File: config.mk
export PLATFORM = asap7
export DESIGN_NAME = piradip_axilite_master_flat
export DESIGN_NICKNAME = d
export VERILOG_FILES = /design/src/rtl/piradip_axilite_master_if.sv /design/src/rtl/piradip_axilite_master.sv /design/src/flat_wrapper.sv
export SDC_FILE = /design/constraint.sdc
export NUM_CORES = 1
export LEC_CHECK = 0
export BUFFER_PORTS_ARGS = -buffer_cell BUFx4_ASAP7_75t_R
export CAP_MARGIN = 40
export CORE_MARGIN = 2
export CORE_UTILIZATION = 26
export CORNER = BC
export DETAILED_ROUTE_END_ITERATION = 16
export PLACE_DENSITY = 0.55
export REMOVE_ABC_BUFFERS = 1
export SKIP_LAST_GASP = 1
export SLEW_MARGIN = 30
export SYNTH_ARGS = -nofsm -noshare
export SYNTH_HDL_FRONTEND = slang
export SYNTH_SLANG_ARGS = --single-unit
File: constraint.sdc
# times in ps, capacitances in fF
create_clock -name aclk -period 590 [get_ports aclk]
set_input_delay 118 -clock aclk [delete_from_list [all_inputs] [get_ports aclk]]
set_output_delay 118 -clock aclk [all_outputs]
set_load 0.5 [all_outputs]
File: src/rtl/piradip_axilite_master_if.sv
// AXI4-Lite bundle between the piradip command-driven initiator and a register-file responder.
interface piradip_axilite_master_if #(
  parameter int ADDR_WIDTH = 8,
  parameter int DATA_WIDTH = 32
);
  logic [ADDR_WIDTH-1:0]   awaddr;
  logic [2:0]              awprot;
  logic                    awvalid;
  logic                    awready;
  logic [DATA_WIDTH-1:0]   wdata;
  logic [DATA_WIDTH/8-1:0] wstrb;
  logic                    wvalid;
  logic                    wready;
  logic [1:0]              bresp;
  logic                    bvalid;
  logic                    bready;
  logic [ADDR_WIDTH-1:0]   araddr;
  logic [2:0]              arprot;
  logic                    arvalid;
  logic                    arready;
  logic [DATA_WIDTH-1:0]   rdata;
  logic [1:0]              rresp;
  logic                    rvalid;
  logic                    rready;

  modport master (
    output awaddr, awprot, awvalid, input awready,
    output wdata, wstrb, wvalid, input wready,
    input  bresp, bvalid, output bready,
    output araddr, arprot, arvalid, input arready,
    input  rdata, rresp, rvalid, output rready
  );

  modport slave (
    input  awaddr, awprot, awvalid, output awready,
    input  wdata, wstrb, wvalid, output wready,
    output bresp, bvalid, input bready,
    input  araddr, arprot, arvalid, output arready,
    output rdata, rresp, rvalid, input rready
  );
endinterface

File: src/rtl/piradip_axilite_master.sv
// Single-outstanding AXI4-Lite initiator: takes one read/write command, runs the
// AXI channel handshakes, and returns data/response on a valid/ready response port.
module piradip_axilite_master #(
  parameter int         ADDR_WIDTH = 8,
  parameter int         DATA_WIDTH = 32,
  parameter logic [2:0] PROT       = 3'b000
) (
  input  logic                    aclk,
  input  logic                    areset,
  input  logic                    cmd_valid,
  output logic                    cmd_ready,
  input  logic                    cmd_write,
  input  logic [ADDR_WIDTH-1:0]   cmd_addr,
  input  logic [DATA_WIDTH-1:0]   cmd_wdata,
  input  logic [DATA_WIDTH/8-1:0] cmd_wstrb,
  output logic                    rsp_valid,
  input  logic                    rsp_ready,
  output logic                    rsp_write,
  output logic [DATA_WIDTH-1:0]   rsp_rdata,
  output logic [1:0]              rsp_resp,
  piradip_axilite_master_if.master axi
);

  typedef enum logic [2:0] {IDLE, WR_REQ, WR_RESP, RD_REQ, RD_DATA, RSP} state_t;

  state_t                  state, next_state;
  logic [ADDR_WIDTH-1:0]   addr_q;
  logic [DATA_WIDTH-1:0]   wdata_q;
  logic [DATA_WIDTH/8-1:0] wstrb_q;
  logic                    write_q;
  logic [DATA_WIDTH-1:0]   rdata_q;
  logic [1:0]              resp_q;
  logic                    aw_done, w_done;
  logic                    accept, aw_hs, w_hs;

  assign accept = cmd_valid && cmd_ready;
  assign aw_hs  = axi.awvalid && axi.awready;
  assign w_hs   = axi.wvalid && axi.wready;

  // NOTE: sequential state uses non-blocking assignments so every flop samples pre-edge values.
  always_ff @(posedge aclk or posedge areset) begin
    if (areset) state <= IDLE;
    else        state <= next_state;
  end

  // NOTE: every always_comb output gets a default first; a missed branch would otherwise infer a latch.
  always_comb begin
    next_state = state;
    case (state)
      IDLE:    if (accept) next_state = cmd_write ? WR_REQ : RD_REQ;
      WR_REQ:  if ((aw_done || aw_hs) && (w_done || w_hs)) next_state = WR_RESP;
      WR_RESP: if (axi.bvalid) next_state = RSP;
      RD_REQ:  if (axi.arready) next_state = RD_DATA;
      RD_DATA: if (axi.rvalid) next_state = RSP;
      RSP:     if (rsp_ready) next_state = IDLE;
      default: next_state = IDLE;
    endcase
  end

  // Valids are decoded from registered state only, so they cannot glitch or drop early.
  always_comb begin
    cmd_ready   = 1'b0;
    axi.awvalid = 1'b0;
    axi.wvalid  = 1'b0;
    axi.bready  = 1'b0;
    axi.arvalid = 1'b0;
    axi.rready  = 1'b0;
    rsp_valid   = 1'b0;
    case (state)
      IDLE:    cmd_ready   = !areset;
      WR_REQ: begin
        axi.awvalid = !aw_done;
        axi.wvalid  = !w_done;
      end
      WR_RESP: axi.bready  = 1'b1;
      RD_REQ:  axi.arvalid = 1'b1;
      RD_DATA: axi.rready  = 1'b1;
      RSP:     rsp_valid   = 1'b1;
      default: ;
    endcase
  end

  // NOTE: these are a handful of datapath flops, not a memory array, so they take the async reset too.
  always_ff @(posedge aclk or posedge areset) begin
    if (areset) begin
      addr_q  <= '0;
      wdata_q <= '0;
      wstrb_q <= '0;
      write_q <= 1'b0;
      rdata_q <= '0;
      resp_q  <= '0;
      aw_done <= 1'b0;
      w_done  <= 1'b0;
    end else begin
      if (accept) begin
        addr_q  <= cmd_addr;
        wdata_q <= cmd_wdata;
        wstrb_q <= cmd_wstrb;
        write_q <= cmd_write;
        rdata_q <= '0;
        resp_q  <= '0;
        aw_done <= 1'b0;
        w_done  <= 1'b0;
      end
      if (aw_hs) aw_done <= 1'b1;
      if (w_hs)  w_done  <= 1'b1;
      if (state == WR_RESP && axi.bvalid) resp_q <= axi.bresp;
      if (state == RD_DATA && axi.rvalid) begin
        rdata_q <= axi.rdata;
        resp_q  <= axi.rresp;
      end
    end
  end

  assign axi.awaddr = addr_q;
  assign axi.awprot = PROT;
  assign axi.wdata  = wdata_q;
  assign axi.wstrb  = wstrb_q;
  assign axi.araddr = addr_q;
  assign axi.arprot = PROT;

  assign rsp_write = write_q;
  assign rsp_rdata = rdata_q;
  assign rsp_resp  = resp_q;

endmodule
File: src/flat_wrapper.sv
// flat-port wrapper written by rule: the top's interface ports become plain ports
module piradip_axilite_master_flat 
#(
  parameter int         ADDR_WIDTH = 8,
  parameter int         DATA_WIDTH = 32,
  parameter logic [2:0] PROT       = 3'b000
)
  (aclk, areset, cmd_valid, cmd_ready, cmd_write, cmd_addr, cmd_wdata, cmd_wstrb, rsp_valid, rsp_ready, rsp_write, rsp_rdata, rsp_resp, axi_awaddr, axi_awprot, axi_awvalid, axi_awready, axi_wdata, axi_wstrb, axi_wvalid, axi_wready, axi_bresp, axi_bvalid, axi_bready, axi_araddr, axi_arprot, axi_arvalid, axi_arready, axi_rdata, axi_rresp, axi_rvalid, axi_rready);
  piradip_axilite_master_if #(.ADDR_WIDTH(ADDR_WIDTH), .DATA_WIDTH(DATA_WIDTH)) axi_i ();
  input  logic aclk;
  input  logic areset;
  input  logic cmd_valid;
  output logic cmd_ready;
  input  logic cmd_write;
  input  logic [ADDR_WIDTH-1:0] cmd_addr;
  input  logic [DATA_WIDTH-1:0] cmd_wdata;
  input  logic [DATA_WIDTH/8-1:0] cmd_wstrb;
  output logic rsp_valid;
  input  logic rsp_ready;
  output logic rsp_write;
  output logic [DATA_WIDTH-1:0] rsp_rdata;
  output logic [1:0] rsp_resp;
  output wire logic [$bits(axi_i.awaddr)-1:0] axi_awaddr;
  output wire logic [$bits(axi_i.awprot)-1:0] axi_awprot;
  output wire logic [$bits(axi_i.awvalid)-1:0] axi_awvalid;
  input wire logic [$bits(axi_i.awready)-1:0] axi_awready;
  output wire logic [$bits(axi_i.wdata)-1:0] axi_wdata;
  output wire logic [$bits(axi_i.wstrb)-1:0] axi_wstrb;
  output wire logic [$bits(axi_i.wvalid)-1:0] axi_wvalid;
  input wire logic [$bits(axi_i.wready)-1:0] axi_wready;
  input wire logic [$bits(axi_i.bresp)-1:0] axi_bresp;
  input wire logic [$bits(axi_i.bvalid)-1:0] axi_bvalid;
  output wire logic [$bits(axi_i.bready)-1:0] axi_bready;
  output wire logic [$bits(axi_i.araddr)-1:0] axi_araddr;
  output wire logic [$bits(axi_i.arprot)-1:0] axi_arprot;
  output wire logic [$bits(axi_i.arvalid)-1:0] axi_arvalid;
  input wire logic [$bits(axi_i.arready)-1:0] axi_arready;
  input wire logic [$bits(axi_i.rdata)-1:0] axi_rdata;
  input wire logic [$bits(axi_i.rresp)-1:0] axi_rresp;
  input wire logic [$bits(axi_i.rvalid)-1:0] axi_rvalid;
  output wire logic [$bits(axi_i.rready)-1:0] axi_rready;
  assign axi_awaddr = axi_i.awaddr;
  assign axi_awprot = axi_i.awprot;
  assign axi_awvalid = axi_i.awvalid;
  assign axi_i.awready = axi_awready;
  assign axi_wdata = axi_i.wdata;
  assign axi_wstrb = axi_i.wstrb;
  assign axi_wvalid = axi_i.wvalid;
  assign axi_i.wready = axi_wready;
  assign axi_i.bresp = axi_bresp;
  assign axi_i.bvalid = axi_bvalid;
  assign axi_bready = axi_i.bready;
  assign axi_araddr = axi_i.araddr;
  assign axi_arprot = axi_i.arprot;
  assign axi_arvalid = axi_i.arvalid;
  assign axi_i.arready = axi_arready;
  assign axi_i.rdata = axi_rdata;
  assign axi_i.rresp = axi_rresp;
  assign axi_i.rvalid = axi_rvalid;
  assign axi_rready = axi_i.rready;
  piradip_axilite_master #(.ADDR_WIDTH(ADDR_WIDTH), .DATA_WIDTH(DATA_WIDTH), .PROT(PROT)) u_core (.aclk(aclk), .areset(areset), .cmd_valid(cmd_valid), .cmd_ready(cmd_ready), .cmd_write(cmd_write), .cmd_addr(cmd_addr), .cmd_wdata(cmd_wdata), .cmd_wstrb(cmd_wstrb), .rsp_valid(rsp_valid), .rsp_ready(rsp_ready), .rsp_write(rsp_write), .rsp_rdata(rsp_rdata), .rsp_resp(rsp_resp), .axi(axi_i));
endmodule
## Yosys cells after proc, flatten, opt, wreduce, memory -nomap -nowiden

Cells that the tools add are included.

| word-level totals | value |
|---|---|
| flip-flop bits (word level) | 84 |
| input bits | 90 |
| output and inout port bits | 100 |
| word-level logic and storage cells | 60 |

| operators by class | value |
|---|---|
| eq/ne operators | 11 |
| mux-type cells | 23 |
| reduce and logical (&&, ||, !) cells | 17 |

Operator list:

| kind | count |
|---|---|
| $mux 32 | 2 |
| $mux 3 | 6 |
| $pmux 3 s6 | 1 |
| $mux 1 | 10 |
| $mux 2 | 4 |
| $ne 2x2->1 const B | 4 |
| $eq 3x2->1 const B | 2 |
| $eq 3x3->1 const B | 2 |
| $logic_and 1x1->1 | 6 |
| $reduce_and 6->1 | 1 |
| $reduce_bool 2->1 | 3 |
| $ne 2x1->1 const B | 2 |
| $eq 3x1->1 const B | 1 |
| $logic_not 1->1 | 3 |
| $logic_not 3->1 | 1 |
| $reduce_bool 3->1 | 1 |
| $logic_or 1x1->1 | 2 |

## Logic depth before layout (Yosys ltp)

Gate-level depths: netlist of run 1.

| depth | value |
|---|---|
| depth in word-level cells | 7 |
| gate-level depth with buffers | 7 |
| mapped depth without buffers | 5 |

## Worst setup path before layout of run 1

No wires, ideal clock.

| timing path | value |
|---|---|
| path type | input port to output port |
| start | in areset |
| end | out cmd_ready |
| data arrival time | 285.3 ps |
| data required time | 472.0 ps |
| slack | 186.7 ps |
| cell stages on the path | 4 |
| buffers on the path | 2 |
| cell sequence | INVx2 -> AND4x2 -> BUFx6f -> BUFx12f |

| on the way | value |
|---|---|
| longest elaborated chain between the ends | 2 |

Ends and longest elaborated chain:

| element | line | text |
|---|---|---|
| from (decl) | flat_wrapper.sv:11 | `input logic areset;` |
| $logic_not 1->1 (no source line) | -- |  |
| $mux 1 | piradip_axilite_master.sv:69 | `case (state)` |
| to (decl) | flat_wrapper.sv:13 | `output logic cmd_ready;` |

No other way between the ends.

## Final worst setup path of run 1

Same ends and word-level chain as after synthesis.

==> run metrics, run 1 <==
FP Rows 54; core area 217.3 µm²; Synth Warn # 1; Global Route Usage Sum 5.585%; commonest non-fill, non-tap cell in the layout BUFx4; clock buffer depth 2; hold buffer count at cts 0; CTS tree done; Syn Area/Cell 0.1446 µm²; final wirelength around 1700 µm; Pint 0.7908 mW; clock share of power 13.4%; DRC viols 0; Detailed Route Iter0 Violations 123; worst clock skew 2.963 ps; vias after detailed routing around 4500; die area about 360 µm²; Clock Sink Count 84; Layout fillers 1058; share of power burned in registers about a third; TritonRoute pass-1 iters 4; Worst-path clk slew roughly 19 ps; Root Buffer BUFx4; Setup TNS 0 ps; Initial Util 26.81%; post-synthesis cell area ~58 µm²; gr ovfl total 0; diode count 0; RSZ-0062 raised after global routing false; Seq/Total Area, Yosys roughly 55%; Hold Crit Depth 2; Tcrit/Tclk final between 60% and 70%; post-synthesis register bit count between 80 and 90; most frequent cells in the layout 192 x BUFx4, 84 x INVx1, 84 x DFFASRHQNx1, 84 x TIEHIx1, 49 x AO21x1; post-cts gate resize count 0; Nets between 700 and 800; post-synth top area share between 50% and 60%; H-tree levels 3; switching power total 0.3299 mW; hold path start u_core.rsp_resp[0]; Port Buf Inserts approximately 180; Hold Vio Cnt, Final 0; HP Class flip-flop to flip-flop; Hold EP u_core.rsp_resp[0]; post-synthesis instance total 403; Max Cap Viol 0; Die W approximately 19 µm; area taken by multi-input logic gates approximately 18 µm²; R2R Path End u_core.axi.wdata[29]; global-route wire length before repair ~2500 µm; total power 1.121 mW; routed vias/inst 5.942; number of buffers created by CTS 9; largest net degree at the start of global routing 85; CP Capture Type output port; status finished, final reports clean; Worst-Margin Slew roughly 170 ps; combinational group share of total power ~52%; worst endpoint data arrival time between 200 and 300 ps; P per Cell Area approximately 14000 mW/mm²; Final setup viols 0; FF/Latch Area 31.84 µm²; die height 18.97 µm; Post-CTS Setup Inserts 0; Netlist cell types 28; share of layout cells above drive strength 1 between 40% and 50%; WL/cell between 2 and 2.5 µm; crit path time final just under 400 ps; gpl congestion between 0.5 and 0.6; critical path class input port to output port; CP max FO 47; hold_ws a little over 50 ps; static leakage about 40 nW; via count of the first global-routing pass ~4400; Worst setup SP type input port; post-synth top area cell DFFASRHQNx1; area growth from synthesis to layout 40.64%; Fmax around 2600 MHz; Pins Over Slew Limit 0; synth top area cells DFFASRHQNx1 55%, OA21x2 7.9%, AO21x1 7.4%, INVx1 6.3%, AND3x1 5.6%; ANT nets after route 0; critical path required time around 470 ps; Max VDD drop 2.721 mV; FF-to-FF setup slack around 260 ps; IO Pins 190; Worst R2R Start u_core.state[2]; worst r2r path cells 4; Clk Latency, worst-skew pair around 48 ps; net switching share of the total power between 20 and 30%; slew margin rel. a little under half; DP HPWL between 1000 and 1500 µm
[metal layers]
metal	GRT usage (%)	routed length (µm)
M4	4.656	256
M5	2.414	112
M2	11.75	636
M7	0	0
M3	9.109	675
M6	0	0
[registers in the layout (all words and copies together), names as in the netlist]
signal and flops:
u_core.aw_done 1, u_core.axi.araddr 8, u_core.axi.wdata 32, u_core.axi.wstrb 4, u_core.rsp_rdata 32, u_core.rsp_resp 2
u_core.rsp_write 1, u_core.state 3, u_core.w_done 1
[synth_stat cells, drive strengths merged]
library cell and count:
NAND2 7, AO22 2, TIEHI 1, OA22 1, OA21 45, BUF 41, OA211 1, AO222 2
TIELO 1, AND3 37, OR4 2, AO21 80, INV 88, OR3 3, DFFASRHQN 84, AOI21 1
OR2 1, AND4 3, NOR2 3
[cell families after synthesis]
group	synth area share (%)
other	0.1502
buffers and inverters	13.86
DFF	54.65
AOI/OAI and AO/OA	22.37
and+or+nand+nor	8.959
[final cells by class]
cell class / count / area share [%]
Clock buffer: 13 / 2.117
Clock inverter: 2 / 0.2135
Inverter: 88 / 4.804
Multi-Input combinational cell: 188 / 22.28
Sequential cell: 84 / 38.86
Tap cell: 108 / 3.843
Tie cell: 90 / 4.804
Timing Repair Buffer: 185 / 23.08
[worst max-delay path by stage]
| stage | start | end | slack, ps | depth (start not counted) |
|---|---|---|---|---|
| after global routing | areset | cmd_ready | 195 | 4 |
| final | areset | cmd_ready | 202 | 4 |
| after CTS | areset | cmd_ready | 206 | 4 |
| after global placement | areset | u_core.axi.wdata[17] | 197 | 6 |
| after floorplan | areset | u_core.rsp_resp[0] | 142 | 5 |
| after detailed placement | areset | u_core.axi.wdata[27] | 193 | 6 |
[metrics by stage]
step	cells	setup slack (ps)	util (%)	cell area [µm²]
6_report	758	202.5	37.71	81.94
5_1_grt	758	195.4	37.71	81.94
4_1_cts	758	205.7	37.71	81.94
3_5_place_dp	743	192.6	36.83	80.03
3_3_place_gp	743	197.3	36.83	80.03
2_1_floorplan	450	141.9	-	57.97
[critical path, stage by stage]
cell    delay, ps
BUFx4          17
INVx2           7
AND4x2         68
BUFx4          40
[power by group through the flow]
stage	combinational, mW	clock (mW)	sequential, mW
after floorplan	0.339	0	0.387
after CTS	0.594	0.155	0.384
after detailed placement	0.592	0	0.391
after global routing	0.619	0.160	0.389
after global placement	0.589	0	0.390
final	0.586	0.151	0.384
Power figures use the tool's default switching activity.
==> run 2: changes to the inputs <==
Settings changed: PLACE_DENSITY 0.55 to 0.56.
Clock period 590 ps to 320 ps, I/O delays scaled along.
==> run metrics, run 2 (same netlist as run 1, synthesis figures left out) <==
Clock Sink Count 84 (unchanged); commonest non-fill, non-tap cell in the layout BUFx4 (unchanged); slowest CP cell DFFASRHQNx1 (was AND4x2); TritonRoute pass-1 iters 4 (unchanged); Clk Latency, worst-skew pair 48 ps (about the same); Worst-path clk slew 19 ps (about the same); CP Capture Type flip-flop (was output port); Crit. path cell count 4 (unchanged); clock buffer depth 2 (unchanged); Hold Vio Cnt, Final 0 (unchanged); crit path time final ~270 ps; die area 359.8 µm² (unchanged); critical path class flip-flop to flip-flop (was input port to output port); R2R Path End u_core.axi.wdata[17] (was u_core.axi.wdata[29]); die height 18.97 µm (unchanged); DP Cell Count 745 (was 743); Global Route Usage Sum 5.577% (was 5.585%); Pins Over Slew Limit 0 (unchanged); Fmax 3724 MHz; FF-to-FF setup slack 52 ps (was 261 ps); setup ws final 51.50 ps (was 202.5 ps); H-tree levels 3 (unchanged); worst r2r path cells 4 (unchanged); worst endpoint data arrival time 313 ps (was 270 ps); area growth from synthesis to layout 40.51% (was 40.64%); critical path required time 364 ps (was 472 ps); Worst-Margin Slew 115.6 ps (was 166.4 ps); gpl congestion 0.5282 (was 0.5251); WL/cell 2.206 µm (was 2.216 µm); Worst R2R Start u_core.state[2] (unchanged); global-route wire length before repair 2555 µm (was 2537 µm); status finished, final reports clean (unchanged); FP Rows 54 (unchanged); most frequent cells in the layout 192 x BUFx4, 84 x INVx1, 84 x DFFASRHQNx1, 84 x TIEHIx1, 49 x AO21x1 (unchanged); Worst setup SP type flip-flop (was input port); Max Cap Viol 0 (unchanged); M4 WL 259 µm (was 256 µm); critical path, cell by cell AND4x2 -> NAND2x2 -> BUFx6f -> OA21x2 (was BUFx4 -> INVx2 -> AND4x2 -> BUFx4); ANT nets after route 0 (unchanged); Crit path max-delay family simple AND/OR/NAND/NOR gates (unchanged); Tcrit/Tclk final between 80% and 90%; gr ovfl total 0 (unchanged); HP Class input port to flip-flop (was flip-flop to flip-flop); Nets 738 (was 736); hold buffer count at cts 0 (unchanged); DRC viols 0 (unchanged); Detailed Route Iter0 Violations 114 (was 123); CTS tree done (unchanged); P per Cell Area 24840 mW/mm² (was 13680 mW/mm²); Root Buffer BUFx4 (unchanged); routed vias/inst 5.946 (was 5.942); number of buffers created by CTS 9 (unchanged); Worst Setup EP u_core.axi.wdata[17] (was cmd_ready); M3 wire len 662 µm (was 675 µm); Post-CTS Setup Inserts 0 (unchanged); core area 217.3 µm² (unchanged); slew margin rel. 63.87% (was 47.99%); static leakage 40.16 nW (was 40.23 nW); diode count 0 (unchanged); final wirelength 1679 µm (was 1680 µm); Buf+Inv Stages, Crit Path 1 (was 3); worst clock skew 2.482 ps (was 2.963 ps); Port Buf Inserts 183 (unchanged); CP max FO 45 (was 47); Top Layer Used M5 (unchanged); pre-CTS WS 64.44 ps (was 192.6 ps); final cell count without fillers 761 (was 758); vias after detailed routing 4525 (was 4504); largest net degree at the start of global routing 85 (unchanged); biggest cell delay along the critical path 72 ps (was 68 ps); post-cts gate resize count 0 (unchanged); Final setup viols 0 (unchanged); Die W 18.97 µm (unchanged); via count of the first global-routing pass 4356 (was 4370); DP HPWL 1282 µm (was 1262 µm); IO Pins 190 (unchanged); Max VDD drop 4.064 mV (was 2.721 mV); RSZ-0062 raised after global routing false (unchanged); Initial Util 26.81% (unchanged); M2 wire length 655 µm (was 636 µm); share of layout cells above drive strength 1 44.87% (was 44.62%); Crit. Startpoint u_core.state[2] (was areset)
==> run 2: changes by cell type in the layout (fill, tap and decap cells not counted) <==
cell and change:
INVx3 +5, BUFx8 -2, BUFx12 -1, BUFx3 +1, BUFx6f +1, INVx4 -1
==> run 2: per-layer routing <==
layer / vias up / track usage, %
M5: 0 / 2.260
M3: 345 / 9.093
M6: 0 / 0
M7: - / 0
M2: 2414 / 12.17
M4: 93 / 4.312
M1: 1673 / -
==> run 2: area by class of cell <==
class | count | area (µm²)
timing repair buffer | 187 | 19.14
fill | 1049 | 135.4
inverter | 88 | 3.937
tie | 90 | 3.937
tap | 108 | 3.149
sequential | 84 | 31.84
clock buffer | 10 | 1.152
multi-input combinational | 188 | 18.25
clock inverter | 6 | 0.4520
==> run 2: worst min path at each step <==
stage                            start  cells after the start             endpoint  slack, ps
global placement    u_core.rsp_resp[0]                      2   u_core.rsp_resp[0]         51
finish                      axi_wready                      2        u_core.w_done         31
CTS                         axi_wready                      2        u_core.w_done         29
floorplan           u_core.rsp_resp[0]                      2   u_core.rsp_resp[0]         49
detailed placement  u_core.rsp_resp[1]                      2   u_core.rsp_resp[1]         51
global route              cmd_wdata[0]                      2  u_core.axi.wdata[0]         28
==> run 2: power by group <==
part	internal [mW]	total [mW]	leakage, nW	switching (mW)
Clock	0.0984	0.243	1.22	0.144
Combinational	0.683	1.08	29.2	0.402
Sequential	0.636	0.706	9.75	0.0705
Total	1.42	2.03	40.2	0.617
==> run 2: through the flow <==
stage / power (mW) / TNS (ps) / area (µm²) / hold slack [ps] / util [%]
floorplan: 1.338 / -4296 / 57.97 / 49.31 / -
global placement: 1.810 / 0 / 80.26 / 50.55 / 36.94
detailed placement: 1.817 / 0 / 80.26 / 51.07 / 36.94
CTS: 2.059 / 0 / 81.87 / 29.03 / 37.67
global route: 2.119 / 0 / 81.87 / 27.92 / 37.67
finish: 2.034 / 0 / 81.87 / 31.45 / 37.67
